===== src/rtl/zero_pkg.sv =====
// Shared FSM state type and default sizing for the zero-window counter.
package zero_pkg;

   typedef enum logic [1:0] {
      IDLE  = 2'd0,
      COUNT = 2'd1,
      HOLD  = 2'd2
   } zwc_state_t;

   localparam int unsigned ZWC_WINDOW_DEF = 16;
   localparam int unsigned ZWC_CNT_W_DEF  = 8;
   localparam int unsigned ZWC_TIMER_W    = 16;

endpackage


===== src/rtl/zero_window_timer.sv =====
// Window down-counter: loads WINDOW-1, decrements while enabled, flags done at zero.
module zero_window_timer
   import zero_pkg::*;
#(
   parameter int unsigned WINDOW = ZWC_WINDOW_DEF
) (
   input  logic clk,
   input  logic reset,
   input  logic load,
   input  logic enable,
   output logic done
);

   localparam logic [ZWC_TIMER_W-1:0] LOAD_VAL = ZWC_TIMER_W'(WINDOW - 1);

   logic [ZWC_TIMER_W-1:0] r_remain;

   always_ff @(posedge clk or negedge reset) begin
      if (!reset) begin
         r_remain <= '0;
      end else if (load) begin
         r_remain <= LOAD_VAL;
      end else if (enable && (r_remain != '0)) begin
         r_remain <= r_remain - ZWC_TIMER_W'(1);
      end
   end

   // done is asserted during the last cycle of the window
   assign done = (r_remain == '0);

endmodule


===== src/rtl/zero_window_counter.sv =====
// Counts det pulses over a WINDOW-cycle window and holds the result until accepted.
// Define ZERO_WINDOW_COUNTER_AUTO_RESTART_EN for continuous back-to-back windows.
module zero_window_counter
   import zero_pkg::*;
#(
   parameter int unsigned WINDOW = ZWC_WINDOW_DEF,
   parameter int unsigned CNT_W  = ZWC_CNT_W_DEF
) (
   input  logic             clk,
   input  logic             reset,
   input  logic             start,
   input  logic             det,
   output logic             busy,
   output logic             out_valid,
   input  logic             out_ready,
   output logic [CNT_W-1:0] out_count,
   output logic             overflow
);

   localparam logic [CNT_W-1:0] CNT_MAX = '1;

   zwc_state_t       r_state;
   zwc_state_t       w_state_nxt;
   logic             w_load;
   logic             w_enable;
   logic             w_done;
   logic             w_hs;
   logic [CNT_W-1:0] r_count;
   logic             r_overflow;

   zero_window_timer #(
      .WINDOW (WINDOW)
   ) u_timer (
      .clk    (clk),
      .reset  (reset),
      .load   (w_load),
      .enable (w_enable),
      .done   (w_done)
   );

   always_ff @(posedge clk or negedge reset) begin
      if (!reset) begin
         r_state <= IDLE;
      end else begin
         r_state <= w_state_nxt;
      end
   end

   always_comb begin
      w_state_nxt = r_state;
      w_load      = 1'b0;
      w_enable    = 1'b0;
      w_hs        = (r_state == HOLD) && out_ready;
      case (r_state)
         IDLE: begin
            if (start) begin
               w_state_nxt = COUNT;
               w_load      = 1'b1;
            end
         end
         COUNT: begin
            w_enable = 1'b1;
            if (w_done) begin
               w_state_nxt = HOLD;
            end
         end
         HOLD: begin
            if (w_hs) begin
`ifdef ZERO_WINDOW_COUNTER_AUTO_RESTART_EN
               w_state_nxt = COUNT;
               w_load      = 1'b1;
`else
               if (start) begin
                  w_state_nxt = COUNT;
                  w_load      = 1'b1;
               end else begin
                  w_state_nxt = IDLE;
               end
`endif
            end
         end
         default: begin
            w_state_nxt = IDLE;
         end
      endcase
   end

   // Count clears on every window load; it only moves in COUNT, so it is frozen in HOLD
   always_ff @(posedge clk or negedge reset) begin
      if (!reset) begin
         r_count    <= '0;
         r_overflow <= 1'b0;
      end else if (w_load) begin
         r_count    <= '0;
         r_overflow <= 1'b0;
      end else if ((r_state == COUNT) && det) begin
         if (r_count == CNT_MAX) begin
            r_overflow <= 1'b1;
         end else begin
            r_count <= r_count + CNT_W'(1);
         end
      end
   end

   assign busy      = (r_state == COUNT);
   assign out_valid = (r_state == HOLD);
   assign out_count = r_count;
   assign overflow  = r_overflow;

endmodule


===== config.mk =====
export PLATFORM = ihp-sg13g2
export DESIGN_NAME = zero_window_counter
export DESIGN_NICKNAME = d
export VERILOG_FILES = /design/src/rtl/zero_pkg.sv /design/src/rtl/zero_window_timer.sv /design/src/rtl/zero_window_counter.sv
export SDC_FILE = /design/constraint.sdc
export NUM_CORES = 1
export LEC_CHECK = 0
export CAP_MARGIN = 10
export CORE_ASPECT_RATIO = 1.2
export CORE_MARGIN = 24
export CORE_UTILIZATION = 50
export CTS_BUF_LIST = sg13g2_buf_8
export CTS_CLUSTER_DIAMETER = 50
export DETAILED_ROUTE_END_ITERATION = 10
export DONT_BUFFER_PORTS = 1
export GPL_ROUTABILITY_DRIVEN = 0
export HOLD_SLACK_MARGIN = 0.06
export PLACE_DENSITY = 0.67
export SLEW_MARGIN = 20
export SYNTH_ARGS = -nofsm -noshare
export SYNTH_HDL_FRONTEND = slang
export SYNTH_HIERARCHICAL = 1
export SYNTH_SLANG_ARGS = --single-unit

===== constraint.sdc =====
create_clock -name clk -period 1.6 [get_ports clk]
set_input_delay 0.16 -clock clk [delete_from_list [all_inputs] [get_ports clk]]
set_output_delay 0.16 -clock clk [all_outputs]
set_load 0.05 [all_outputs]

==> results of run 1 <==
## worst max-delay path: stages (launching register included)
cell and delay [ns]:
sg13g2_dfrbpq_1 0.22, sg13g2_nor2b_1 0.16, sg13g2_nor2b_1 0.24, sg13g2_nand3_1 0.22, sg13g2_nor4_1 0.18, sg13g2_mux2_1 0.20
## state kept, by name (all words and copies together), names as in the netlist
signal / cells
overflow: 1
u_timer/r_remain: 16
r_state: 2
out_count: 8
## layer usage
layer	global-route usage (%)	wire length, microns	vias to the layer above
Metal5	0	0	-
Metal4	0.0654	173	0
Metal3	7.16	2000	36
Metal2	12.0	2430	584
Metal1	-	-	631
## layout make-up
type	count	area, sq um
fillers	273	2190
flip-flops and latches	27	1320
clock inverters	1	5.44
repair buffers	10	72.6
inverters	8	43.5
clock buffers	5	118
multi-input cells	122	1250
## power by group through the flow
| stage | registers (mW) | logic [mW] | clock network, mW |
|---|---|---|---|
| after global placement | 1.37 | 0.727 | 0 |
| after global routing | 1.40 | 0.838 | 0.426 |
| after CTS | 1.37 | 0.753 | 0.404 |
| final | 1.37 | 0.756 | 0.395 |
| after floorplan | 1.39 | 0.551 | 0 |
| after detailed placement | 1.38 | 0.748 | 0 |
## stage by stage
stage | instance area, sq um | util (%) | hold slack, ns
final | 2820 | 56.2 | 0.113
after global routing | 2820 | 56.2 | 0.109
after CTS | 2820 | 56.2 | 0.115
after detailed placement | 2690 | 53.8 | 0.271
after global placement | 2690 | 53.8 | 0.271
after floorplan | 2660 | - | 0.257
## cell families after synthesis
| family | share of synthesized area, % |
|---|---|
| AO/OA/AOI/OAI | 12.6 |
| buffers and inverters | 3.01 |
| flip-flops | 49.8 |
| multiplexers | 3.42 |
| AND/OR/NAND/NOR | 31.2 |
## cell usage after synthesis (all sizes together)
cell / count / area share, %
dfrbpq: 27 / 50
nor3: 13 / 4.7
o21ai: 13 / 4.4
a21oi: 12 / 4.1
nor2: 11 / 3.0
nor2b: 11 / 3.9
nand2: 9 / 2.6
inv: 8 / 1.6
nor4: 7 / 3.3
nand2b: 6 / 2.0
nand3: 6 / 2.0
a221oi: 5 / 2.7
mux2: 5 / 3.4
nand3b: 5 / 2.4
and2: 4 / 1.4
buf: 4 / 1.4
and4: 3 / 1.6
or4: 3 / 1.7
a22oi: 2 / 0.82
or2: 2 / 0.68
or3: 2 / 0.96
a21o: 1 / 0.48
and3: 1 / 0.48
nand4: 1 / 0.41
## worst min-delay path by stage
| stage | endpoint | slack, ns | startpoint | cells after the start |
|---|---|---|---|---|
| after floorplan | out_count[0]$_DFFE_PN0P_ | 0.26 | reset | 0 |
| after global placement | u_timer/r_remain[15]$_DFFE_PN0P_ | 0.27 | reset | 0 |
| after detailed placement | u_timer/r_remain[15]$_DFFE_PN0P_ | 0.27 | reset | 0 |
| after CTS | u_timer/r_remain[15]$_DFFE_PN0P_ | 0.11 | reset | 0 |
| after global routing | u_timer/r_remain[15]$_DFFE_PN0P_ | 0.11 | reset | 0 |
| final | u_timer/r_remain[15]$_DFFE_PN0P_ | 0.11 | reset | 0 |
==> metrics.txt, run 1 <==
# TYPE chip_impl_metric gauge
chip_impl_metric{name="dp_hpwl",unit="mm"} 3.42
chip_impl_metric{name="worst_slew_pin_slew",unit="ns"} 0.451
chip_impl_metric{name="htree_num_levels",unit=""} 2
chip_impl_metric{name="cts_max_path_buffers",unit=""} 2
chip_impl_metric{name="initialDrtViolationCount",unit=""} 131
chip_impl_metric{name="yosys_warnings",unit=""} 4
chip_impl_metric{name="layout.nets",unit=""} 179
chip_impl_metric{name="worst_clock_skew",unit="ns"} 0.000778
chip_impl_metric{name="min_period",unit="ns"} 1.34
chip_impl_metric{name="syn-cell-area",unit="sq mm"} 0.00266
chip_impl_info{name="worst-setup-path-type",value="reg -> reg"} 1
chip_impl_info{name="unrepaired_setup_endpoints_after_global_routing",value="no"} 1
chip_impl_info{name="worstSetupStartpointType",value="flip-flop"} 1
chip_impl_metric{name="fin_ws",unit="ns"} 0.265
chip_impl_info{name="worst_setup_path_endpoint",value="u_timer/r_remain[9]$_DFFE_PN0P_"} 1
chip_impl_metric{name="grt_start_max_net_pins",unit=""} 28
chip_impl_metric{name="power_spent_charging_and_discharging_nets",unit="mW"} 0.830
chip_impl_info{name="ctsRootBufferMaster",value="sg13g2_buf_8"} 1
chip_impl_metric{name="synthesis.area_per_instance",unit="sq um"} 16.5
chip_impl_metric{name="setup_tns",unit="ns"} 0
chip_impl_info{name="critical_path.endpoint_type",value="flip-flop"} 1
chip_impl_metric{name="final-setup-viol-count",unit=""} 0
chip_impl_metric{name="worst_ep_arrival_time",unit="ns"} 1.36
chip_impl_metric{name="routed_wirelength",unit="mm"} 4.61
chip_impl_metric{name="die-width",unit="microns"} 115
chip_impl_metric{name="slew_headroom",unit="%"} 82.0
chip_impl_metric{name="maxClockFrequency",unit="MHz"} 749
chip_impl_metric{name="via_density_per_instance",unit=""} 7.23
chip_impl_info{name="worstReg2RegStart",value="r_state[0]$_DFFE_PN0P_"} 1
chip_impl_metric{name="routed-via-count",unit=""} 1251
chip_impl_metric{name="fp.dieH",unit="microns"} 128
chip_impl_metric{name="cts.repair_timing.setup_buffer_count",unit=""} 0
chip_impl_metric{name="number_of_global_route_vias_before_repair",unit=""} 1204
chip_impl_metric{name="p_int",unit="mW"} 1.69
chip_impl_metric{name="rrSetupSlack",unit="ns"} 0.26
chip_impl_metric{name="critical_path_peak_fanout",unit=""} 5
chip_impl_info{name="layout_common_cells",value="sg13g2_dfrbpq_1 (27), sg13g2_o21ai_1 (13), sg13g2_a21oi_1 (12), sg13g2_nor3_1 (12), sg13g2_nor2_1 (11)"} 1
chip_impl_metric{name="drt-pass1-iter-count",unit=""} 4
chip_impl_metric{name="first_pass_grt_wire_length",unit="mm"} 7.51
chip_impl_metric{name="power_density",unit="mW/mm^2"} 895
chip_impl_metric{name="fin_crit_sh",unit="%"} 83.4
chip_impl_metric{name="number_of_max_fanout_violations_in_the_final_report",unit=""} 0
chip_impl_metric{name="cts_num_sinks",unit=""} 27
chip_impl_metric{name="initial_core_util",unit="%"} 53.0
chip_impl_info{name="crit_start",value="r_state[0]$_DFFE_PN0P_"} 1
chip_impl_metric{name="tap_cells",unit=""} 0
chip_impl_metric{name="post_layout_instance_count_excluding_filler_cells",unit=""} 173
chip_impl_metric{name="cts.repair.resized",unit=""} 0
chip_impl_metric{name="power.total",unit="mW"} 2.52
chip_impl_metric{name="maxCapViolations",unit=""} 0
chip_impl_metric{name="area.growth.synth_to_final",unit="%"} 6.01
chip_impl_metric{name="swShare",unit="%"} 32.9
chip_impl_info{name="worstHoldPathType",value="in -> async"} 1
chip_impl_info{name="cts_tree",value="built"} 1
chip_impl_metric{name="ys_seq_elements",unit=""} 27
chip_impl_metric{name="track_usage",unit="%"} 4.68
chip_impl_metric{name="number_of_cells_on_the_worst_reg_to_reg_path",unit=""} 5
chip_impl_metric{name="crit_required",unit="ns"} 1.63
chip_impl_metric{name="finalHoldViolations",unit=""} 0
chip_impl_metric{name="diodes",unit=""} 0
chip_impl_metric{name="total_drc_errors_in_the_routed_layout",unit=""} 0
chip_impl_metric{name="postRouteAntennaNets",unit=""} 0
chip_impl_metric{name="synth_cell_types",unit=""} 30
chip_impl_metric{name="num_rows",unit=""} 20
chip_impl_info{name="worst_r2r_endpoint",value="u_timer/r_remain[9]$_DFFE_PN0P_"} 1
chip_impl_metric{name="leakage",unit="nW"} 150
chip_impl_metric{name="numPortBuffers",unit=""} 0
chip_impl_metric{name="part_of_the_total_power_dissipated_in_combinational_logic",unit="%"} 30.0
chip_impl_metric{name="core_area",unit="sq mm"} 0.00501
chip_impl_metric{name="synth_cells",unit=""} 161
chip_impl_metric{name="cts-buffers-inserted",unit=""} 5
chip_impl_metric{name="path_clk_slew",unit="ns"} 0.03
chip_impl_metric{name="dieArea",unit="sq mm"} 0.0146
chip_impl_metric{name="grt_antenna_before_repair",unit=""} 0
chip_impl_metric{name="sequential_power_share",unit="%"} 54.3
chip_impl_metric{name="clkPwrFrac",unit="%"} 15.7
chip_impl_metric{name="gr-total-overflow",unit=""} 0
chip_impl_metric{name="boundaryPins",unit=""} 16
chip_impl_metric{name="power.ir.vdd_worst",unit="mV"} 6.88
chip_impl_metric{name="dpl.cell_count",unit=""} 167
chip_impl_metric{name="wl_per_cell",unit="microns"} 26.6
chip_impl_metric{name="synth-seq-area-share",unit="%"} 49.8
chip_impl_metric{name="drive_gt1_share",unit="%"} 5.78
chip_impl_info{name="run_status",value="finished, final reports clean"} 1
chip_impl_info{name="most_common_cell_after_layout_fill_and_taps_aside",value="sg13g2_dfrbpq_1"} 1
chip_impl_metric{name="clk_latency",unit="ns"} 0.14
chip_impl_metric{name="synth_nets",unit=""} 166
chip_impl_metric{name="final_max_slew_viol_count",unit=""} 0
chip_impl_metric{name="cts_hold_buf",unit=""} 0
chip_impl_metric{name="post-place-ws",unit="ns"} 0.283
No activity file was read; power rests on OpenSTA's default activity.
==> run 2: changes to the inputs <==
--- a/config.mk
+++ b/config.mk
@@ -5,6 +5,7 @@
 export SDC_FILE = /design/constraint.sdc
 export NUM_CORES = 1
 export LEC_CHECK = 0
+export ABC_AREA = 1
 export CAP_MARGIN = 10
 export CORE_ASPECT_RATIO = 1.2
 export CORE_MARGIN = 24
@@ -15,7 +16,7 @@
 export DONT_BUFFER_PORTS = 1
 export GPL_ROUTABILITY_DRIVEN = 0
 export HOLD_SLACK_MARGIN = 0.06
-export PLACE_DENSITY = 0.67
+export PLACE_DENSITY = 0.7
 export SLEW_MARGIN = 20
 export SYNTH_ARGS = -nofsm -noshare
 export SYNTH_HDL_FRONTEND = slang
==> constraint.sdc (replaced) <==
create_clock -name clk -period 1.1 [get_ports clk]
set_input_delay 0.11 -clock clk [delete_from_list [all_inputs] [get_ports clk]]
set_output_delay 0.11 -clock clk [all_outputs]
set_load 0.05 [all_outputs]
==> run 2 against run 1 <==
Effect of this change:
- critical path depth up 6
- highest routed layer unchanged
- clock skew grew 0.0026 ns
- clock power is 46% higher
- critical path type unchanged
- the run now ends with negative setup slack unresolved
- area after synthesis increased by 5.7%
- final area rose by 23%
==> metrics.txt, run 2 <==
# TYPE chip_impl_metric gauge
chip_impl_info{name="run_status",value="complete, but fails checks"} 1
chip_impl_info{name="failing_checks",value="negative setup slack"} 1
chip_impl_info{name="worst_setup_path_endpoint",value="u_timer/r_remain[2]$_DFFE_PN0P_"} 1
chip_impl_metric{name="routed_wirelength",unit="mm"} 5.00
chip_impl_metric{name="slew_headroom",unit="%"} 88.6
chip_impl_metric{name="postRouteAntennaNets",unit=""} 0
chip_impl_metric{name="syn-cell-area",unit="sq mm"} 0.00281
chip_impl_metric{name="die-width",unit="microns"} 116
chip_impl_metric{name="number_of_max_fanout_violations_in_the_final_report",unit=""} 0
chip_impl_info{name="critical_path.endpoint_type",value="flip-flop"} 1
chip_impl_info{name="synth.area.top_cells",value="sg13g2_dfrbpq_1 (47%), sg13g2_nand2_1 (13%), sg13g2_nand3_1 (9.7%), sg13g2_inv_1 (4.7%), sg13g2_nand4_1 (4.7%)"} 1
chip_impl_metric{name="cts_num_sinks",unit=""} 27
chip_impl_metric{name="total_drc_errors_in_the_routed_layout",unit=""} 0
chip_impl_info{name="worstHoldPathType",value="in -> async"} 1
chip_impl_metric{name="synth_cell_types",unit=""} 22
chip_impl_info{name="yosysMostFrequentCell",value="sg13g2_nand2_1"} 1
chip_impl_metric{name="crit_required",unit="ns"} 1.12
chip_impl_metric{name="finalHoldViolations",unit=""} 0
chip_impl_metric{name="maxCapViolations",unit=""} 0
chip_impl_metric{name="min_period",unit="ns"} 1.43
chip_impl_metric{name="routed-via-count",unit=""} 1529
chip_impl_metric{name="fp.dieH",unit="microns"} 130
chip_impl_info{name="cts_tree",value="built"} 1
chip_impl_metric{name="boundaryPins",unit=""} 16
chip_impl_metric{name="synthesis.area_per_instance",unit="sq um"} 14.1
chip_impl_metric{name="numPortBuffers",unit=""} 0
chip_impl_info{name="ys.flop_type",value="sg13g2_dfrbpq_1"} 1
chip_impl_metric{name="cts-buffers-inserted",unit=""} 5
chip_impl_metric{name="ys_seq_elements",unit=""} 27
chip_impl_info{name="worstSetupStartpointType",value="flip-flop"} 1
chip_impl_metric{name="synth_cells",unit=""} 199
chip_impl_metric{name="worst_clock_skew",unit="ns"} 0.00338
chip_impl_metric{name="num_rows",unit=""} 21
chip_impl_metric{name="fin_crit_sh",unit="%"} 130
chip_impl_info{name="worst-setup-path-type",value="reg -> reg"} 1
chip_impl_metric{name="maxClockFrequency",unit="MHz"} 700
chip_impl_metric{name="yosys_warnings",unit=""} 4
chip_impl_metric{name="power_density",unit="mW/mm^2"} 1130
chip_impl_metric{name="finish.instance_area",unit="sq mm"} 0.00345
chip_impl_metric{name="gr-total-overflow",unit=""} 0
chip_impl_metric{name="leakage",unit="nW"} 141
chip_impl_metric{name="htree_num_levels",unit=""} 2
chip_impl_info{name="synth_commonest_cells",value="sg13g2_nand2_1 (51), sg13g2_nand3_1 (30), sg13g2_dfrbpq_1 (27)"} 1
chip_impl_metric{name="rrSetupSlack",unit="ns"} -0.33
chip_impl_info{name="synth_top_cell_by_area",value="sg13g2_dfrbpq_1"} 1
chip_impl_metric{name="worst_slew_pin_slew",unit="ns"} 0.286
chip_impl_metric{name="post-place-ws",unit="ns"} -0.324
chip_impl_metric{name="critical_path_peak_fanout",unit=""} 6
chip_impl_metric{name="synth_nets",unit=""} 204
chip_impl_metric{name="number_of_global_route_vias_before_repair",unit=""} 1455
chip_impl_metric{name="layout.nets",unit=""} 267
chip_impl_metric{name="via_density_per_instance",unit=""} 5.81
chip_impl_metric{name="diodes",unit=""} 0
chip_impl_metric{name="power.ir.vdd_worst",unit="mV"} 13.8
chip_impl_metric{name="path_clk_slew",unit="ns"} 0.03
chip_impl_metric{name="placed_area",unit="sq mm"} 0.00314
chip_impl_metric{name="final_max_slew_viol_count",unit=""} 0
chip_impl_metric{name="number_of_cells_on_the_worst_reg_to_reg_path",unit=""} 11
chip_impl_metric{name="fin_ws",unit="ns"} -0.329
chip_impl_metric{name="grt_antenna_before_repair",unit=""} 0
chip_impl_metric{name="track_usage",unit="%"} 4.53
chip_impl_info{name="crit_start",value="u_timer/r_remain[1]$_DFFE_PN0P_"} 1
chip_impl_metric{name="largest_register_ff_count",unit=""} 16
chip_impl_metric{name="clk_latency",unit="ns"} 0.15
chip_impl_metric{name="grt_start_max_net_pins",unit=""} 28
chip_impl_metric{name="tap_cells",unit=""} 0
chip_impl_info{name="layout_common_cells",value="sg13g2_buf_1 (49), sg13g2_nand2_1 (43), sg13g2_nand3_1 (30)"} 1
chip_impl_info{name="ctsRootBufferMaster",value="sg13g2_buf_8"} 1
chip_impl_metric{name="cts_max_path_buffers",unit=""} 2
chip_impl_info{name="regMostFlops",value="u_timer/r_remain"} 1
chip_impl_metric{name="drive_gt1_share",unit="%"} 14.4
chip_impl_metric{name="final-setup-viol-count",unit=""} 18
chip_impl_metric{name="initialDrtViolationCount",unit=""} 111
chip_impl_metric{name="dp_hpwl",unit="mm"} 3.77
chip_impl_metric{name="worst_ep_arrival_time",unit="ns"} 1.45
chip_impl_metric{name="drt-pass1-iter-count",unit=""} 4
chip_impl_metric{name="area.growth.synth_to_final",unit="%"} 22.9
chip_impl_metric{name="initial_core_util",unit="%"} 51.9
chip_impl_info{name="worstReg2RegStart",value="u_timer/r_remain[1]$_DFFE_PN0P_"} 1
chip_impl_metric{name="first_pass_grt_wire_length",unit="mm"} 8.06
chip_impl_info{name="most_common_cell_after_layout_fill_and_taps_aside",value="sg13g2_buf_1"} 1
chip_impl_info{name="worst_r2r_endpoint",value="u_timer/r_remain[2]$_DFFE_PN0P_"} 1
chip_impl_metric{name="wl_per_cell",unit="microns"} 19.0
chip_impl_metric{name="core_area",unit="sq mm"} 0.00541
chip_impl_metric{name="synth-seq-area-share",unit="%"} 47.1
chip_impl_metric{name="yosys.area.top_type_share",unit="%"} 47.1
chip_impl_metric{name="dieArea",unit="sq mm"} 0.0151
chip_impl_info{name="unrepaired_setup_endpoints_after_global_routing",value="yes"} 1
-- run 2: cell families after synthesis --
| family | Yosys count | synth area share, % |
|---|---|---|
| AND/OR/NAND/NOR | 124 | 38.4 |
| flip-flops | 27 | 47.1 |
| AO/OA/AOI/OAI | 11 | 3.55 |
| XOR/XNOR | 7 | 3.62 |
| buffers and inverters | 30 | 7.30 |
-- run 2: critical path, cell delays in order (launching register included) --
cell	delay [ns]
sg13g2_dfrbpq_2	0.18
sg13g2_nor2_2	0.07
sg13g2_nand4_1	0.14
sg13g2_nor3_2	0.13
sg13g2_nand4_1	0.11
sg13g2_buf_2	0.11
sg13g2_nor3_2	0.10
sg13g2_nand3_1	0.13
sg13g2_buf_2	0.13
sg13g2_buf_8	0.09
sg13g2_nand3_1	0.05
sg13g2_nand3_1	0.07
-- run 2: final cells by class --
class	count	area, sq um
timing repair buffer	61	530
inverter	25	143
clock buffer	5	118
clock inverter	3	16.3
multi-input combinational	142	1310
fill	287	1960
sequential	27	1330
-- run 2: repair_timing --
action	in CTS	in global routing
gates resized for setup	2	8
pin swaps	1	9
endpoints found under the setup margin	18	24
setup buffers	5	7
hold buffers	0	3
hold endpoints to repair	0	1
-- run 2: how the worst min path moves through the flow --
stage	end	start	slack [ns]
global route	u_timer/r_remain[5]$_DFFE_PN0P_	reset	0.07
finish	u_timer/r_remain[5]$_DFFE_PN0P_	reset	0.06
detailed placement	u_timer/r_remain[9]$_DFFE_PN0P_	reset	0.22
global placement	u_timer/r_remain[8]$_DFFE_PN0P_	reset	0.22
floorplan	out_count[3]$_DFFE_PN0P_	reset	0.21
CTS	u_timer/r_remain[9]$_DFFE_PN0P_	reset	0.07
-- run 2: report_power, final --
part	switching [mW]	internal (mW)
Sequential	0.100	1.77
Combinational	0.891	0.582
Clock	0.231	0.344
-- run 2: metal layers --
| metal | track usage, % | routed length, microns | vias to the layer above |
|---|---|---|---|
| Metal3 | 6.98 | 2080 | 53 |
| Metal2 | 11.7 | 2710 | 675 |
| Metal5 | 0 | 0 | - |
| Metal1 | - | - | 801 |
| Metal4 | 0 | 206 | 0 |
-- run 2: per-stage QoR --
step	instances	util, %	TNS [ns]	power (mW)	hold WS [ns]
floorplan	199	-	-5.97	2.84	0.207
global placement	240	57.9	-4.04	3.20	0.223
detailed placement	240	57.9	-4.97	3.26	0.222
CTS	253	61.2	-4.69	3.87	0.0678
global route	263	63.8	-7.87	4.15	0.0665
finish	263	63.8	-5.18	3.91	0.0645
==> run 3: changes to the inputs <==
--- a/config.mk
+++ b/config.mk
@@ -9,14 +9,15 @@
 export CAP_MARGIN = 10
 export CORE_ASPECT_RATIO = 1.2
 export CORE_MARGIN = 24
-export CORE_UTILIZATION = 50
+export CORE_UTILIZATION = 57
 export CTS_BUF_LIST = sg13g2_buf_8
 export CTS_CLUSTER_DIAMETER = 50
 export DETAILED_ROUTE_END_ITERATION = 10
 export DONT_BUFFER_PORTS = 1
 export GPL_ROUTABILITY_DRIVEN = 0
 export HOLD_SLACK_MARGIN = 0.06
-export PLACE_DENSITY = 0.7
+export PLACE_DENSITY = 0.78
+export REMOVE_ABC_BUFFERS = 1
 export SLEW_MARGIN = 20
 export SYNTH_ARGS = -nofsm -noshare
 export SYNTH_HDL_FRONTEND = slang
==> run 3 against run 2 <==
Effect of this change:
- the run still ends with negative setup slack unresolved
- global-route usage rose by 0.77 points
- setup slack improved by 0.023 ns
- sequential power hardly changed
- via count grew 0.52%
- final area down 2.3%
- flip-flop and latch count unchanged
- sequential share of layout area increased by 0.68 points
- cell count shrank 3.4%
- utilization increased by 9.8 points
- largest power group unchanged
==> metrics.txt, run 3 (synthesis results as in run 2) <==
# TYPE chip_impl_metric gauge
chip_impl_info{name="cp_cell_sequence",value="nor2_2 > nand4_1 > nor3_2 > nand4_1 > nor3_2 > nand3_1 > nand2_2 > buf_2 > nand3_1 > nand2_1"} 1
chip_impl_metric{name="number_of_max_fanout_violations_in_the_final_report",unit=""} 0
chip_impl_metric{name="routed_wirelength",unit="mm"} 5.11
chip_impl_info{name="regMostFlops",value="u_timer/r_remain"} 1
chip_impl_info{name="worstHoldPathType",value="in -> async"} 1
chip_impl_metric{name="cts_max_path_buffers",unit=""} 2
chip_impl_metric{name="leakage",unit="nW"} 97.3
chip_impl_metric{name="first_pass_grt_wire_length",unit="mm"} 8.34
chip_impl_metric{name="grt_antenna_before_repair",unit=""} 0
chip_impl_metric{name="grt_start_max_net_pins",unit=""} 28
chip_impl_info{name="failing_checks",value="negative setup slack"} 1
chip_impl_metric{name="fp.dieH",unit="microns"} 125
chip_impl_metric{name="globalRoutemetal3Util",unit="%"} 7.10
chip_impl_metric{name="worst_slew_pin_slew",unit="ns"} 0.292
chip_impl_metric{name="power.ir.vdd_worst",unit="mV"} 9.41
chip_impl_info{name="ctsRootBufferMaster",value="sg13g2_buf_8"} 1
chip_impl_metric{name="final-setup-viol-count",unit=""} 18
chip_impl_info{name="most_common_cell_after_layout_fill_and_taps_aside",value="sg13g2_nand2_1"} 1
chip_impl_metric{name="power_density",unit="mW/mm^2"} 1150
chip_impl_metric{name="critPathMaxStageDelay",unit="ns"} 0.18
chip_impl_info{name="cpLargestDelayFamily",value="simple AND/OR/NAND/NOR gates"} 1
chip_impl_metric{name="drt-pass1-iter-count",unit=""} 4
chip_impl_metric{name="die-width",unit="microns"} 112
chip_impl_metric{name="postRouteAntennaNets",unit=""} 0
chip_impl_metric{name="grt_use_metal2",unit="%"} 15.0
chip_impl_info{name="worst_path_max_delay_cell",value="sg13g2_dfrbpq_2"} 1
chip_impl_metric{name="worst_clock_skew",unit="ns"} 0.00227
chip_impl_metric{name="via_density_per_instance",unit=""} 6.05
chip_impl_info{name="layout_common_cells",value="sg13g2_nand2_1 (48), sg13g2_buf_1 (44), sg13g2_nand3_1 (30)"} 1
chip_impl_metric{name="wl_per_cell",unit="microns"} 20.1
chip_impl_metric{name="htree_num_levels",unit=""} 2
chip_impl_metric{name="area.growth.synth_to_final",unit="%"} 20.2
chip_impl_metric{name="crit_buf_inv",unit=""} 1
chip_impl_metric{name="fin_ws",unit="ns"} -0.306
chip_impl_metric{name="worst_ep_arrival_time",unit="ns"} 1.43
chip_impl_metric{name="slew_headroom",unit="%"} 88.3
chip_impl_metric{name="core_area",unit="sq mm"} 0.00458
chip_impl_info{name="critical_path.endpoint_type",value="flip-flop"} 1
chip_impl_metric{name="dp_hpwl",unit="mm"} 3.86
chip_impl_info{name="run_status",value="complete, but fails checks"} 1
chip_impl_metric{name="largest_register_ff_count",unit=""} 16
chip_impl_metric{name="critical_path_peak_fanout",unit=""} 4
chip_impl_metric{name="placed_area",unit="sq mm"} 0.00309
chip_impl_info{name="worstSetupStartpointType",value="flip-flop"} 1
chip_impl_metric{name="drive_gt1_share",unit="%"} 11.8
chip_impl_metric{name="finish.instance_area",unit="sq mm"} 0.00337
chip_impl_metric{name="initialDrtViolationCount",unit=""} 111
chip_impl_metric{name="track_usage",unit="%"} 5.30
chip_impl_metric{name="tap_cells",unit=""} 0
chip_impl_metric{name="boundaryPins",unit=""} 16
chip_impl_metric{name="final_max_slew_viol_count",unit=""} 0
chip_impl_info{name="unrepaired_setup_endpoints_after_global_routing",value="yes"} 1
chip_impl_info{name="grt_busiest_layer",value="Metal2"} 1
chip_impl_metric{name="clk_latency",unit="ns"} 0.14
chip_impl_metric{name="maxCapViolations",unit=""} 0
chip_impl_metric{name="initial_core_util",unit="%"} 61.3
chip_impl_metric{name="path_clk_slew",unit="ns"} 0.03
chip_impl_metric{name="power.total",unit="mW"} 3.88
chip_impl_metric{name="cts-buffers-inserted",unit=""} 5
chip_impl_metric{name="crit_required",unit="ns"} 1.12
chip_impl_metric{name="min_period",unit="ns"} 1.41
chip_impl_metric{name="layout.nets",unit=""} 260
chip_impl_metric{name="routed-via-count",unit=""} 1537
chip_impl_metric{name="numPortBuffers",unit=""} 0
chip_impl_metric{name="dieArea",unit="sq mm"} 0.0140
chip_impl_metric{name="maxClockFrequency",unit="MHz"} 711
chip_impl_info{name="worst-setup-path-type",value="reg -> reg"} 1
chip_impl_metric{name="fin_crit_sh",unit="%"} 128
chip_impl_metric{name="diodes",unit=""} 0
chip_impl_metric{name="total_drc_errors_in_the_routed_layout",unit=""} 0
chip_impl_info{name="cts_tree",value="built"} 1
chip_impl_metric{name="num_rows",unit=""} 19
chip_impl_metric{name="gr-total-overflow",unit=""} 0
chip_impl_metric{name="metal4_usage",unit="%"} 0.0335
chip_impl_metric{name="number_of_global_route_vias_before_repair",unit=""} 1389
chip_impl_metric{name="finalHoldViolations",unit=""} 0
chip_impl_metric{name="cts_num_sinks",unit=""} 27
## run 3: final timing paths
| check | cells past startpoint | slack (ns) | end | from |
|---|---|---|---|---|
| min in group clk | 3 | 0.12 | r_state[1]$_DFFE_PN0P_ | out_ready |
| hold / removal | 0 | 0.07 | u_timer/r_remain[6]$_DFFE_PN0P_ | reset |
| setup / recovery | 10 | -0.31 | u_timer/r_remain[3]$_DFFE_PN0P_ | u_timer/r_remain[1]$_DFFE_PN0P_ |
| hold reg to reg | 2 | 0.31 | u_timer/r_remain[8]$_DFFE_PN0P_ | u_timer/r_remain[8]$_DFFE_PN0P_ |
| setup reg to reg | 10 | -0.31 | u_timer/r_remain[3]$_DFFE_PN0P_ | u_timer/r_remain[1]$_DFFE_PN0P_ |
| max in group asynchronous | 1 | 0.53 | out_count[2]$_DFFE_PN0P_ | reset |
## run 3: cell type report
type	instances	area, sq um
Inverter	25	142
Timing Repair Buffer	54	468
Clock inverter	1	5.44
Fill cell	213	1210
Multi-Input combinational cell	142	1320
Sequential cell	27	1320
Clock buffer	5	118
## run 3: worst reg2reg max path: stages (launching register included)
cell and delay [ns]:
sg13g2_dfrbpq_2 0.18, sg13g2_nor2_2 0.06, sg13g2_nand4_1 0.14, sg13g2_nor3_2 0.12, sg13g2_nand4_1 0.18, sg13g2_nor3_2 0.12, sg13g2_nand3_1 0.13, sg13g2_nand2_2 0.10
sg13g2_buf_2 0.10, sg13g2_nand3_1 0.07, sg13g2_nand2_1 0.06
## run 3: metrics by stage
stage | cells | util (%) | setup slack [ns] | setup TNS, ns | hold WS, ns
floorplan | 194 | - | -0.628 | -12.11 | 0.207
global placement | 239 | 67.5 | -0.240 | -3.81 | 0.224
detailed placement | 239 | 67.5 | -0.298 | -4.72 | 0.224
CTS | 250 | 71.6 | -0.287 | -4.63 | 0.0691
global route | 254 | 73.6 | -0.478 | -7.84 | 0.0604
finish | 254 | 73.6 | -0.306 | -4.88 | 0.0653
## run 3: power breakdown
part	total, mW	internal, mW	switching [mW]
Sequential	1.86	1.75	0.109
Clock	0.565	0.338	0.227
Combinational	1.45	0.558	0.896
## run 3: repair_timing
item	in CTS	in global routing
hold endpoints to repair	0	5
gates resized for setup	5	10
pin swaps	6	5
setup buffers	5	2
setup endpoints to repair	18	26
hold buffers	0	2
## run 3: metal layers
metal,routed length [microns],part of all wire (%),vias up
Metal5,4,0.078,-
Metal4,267,5.2,2
Metal1,-,-,787
Metal3,2020,40,51
Metal2,2820,55,697
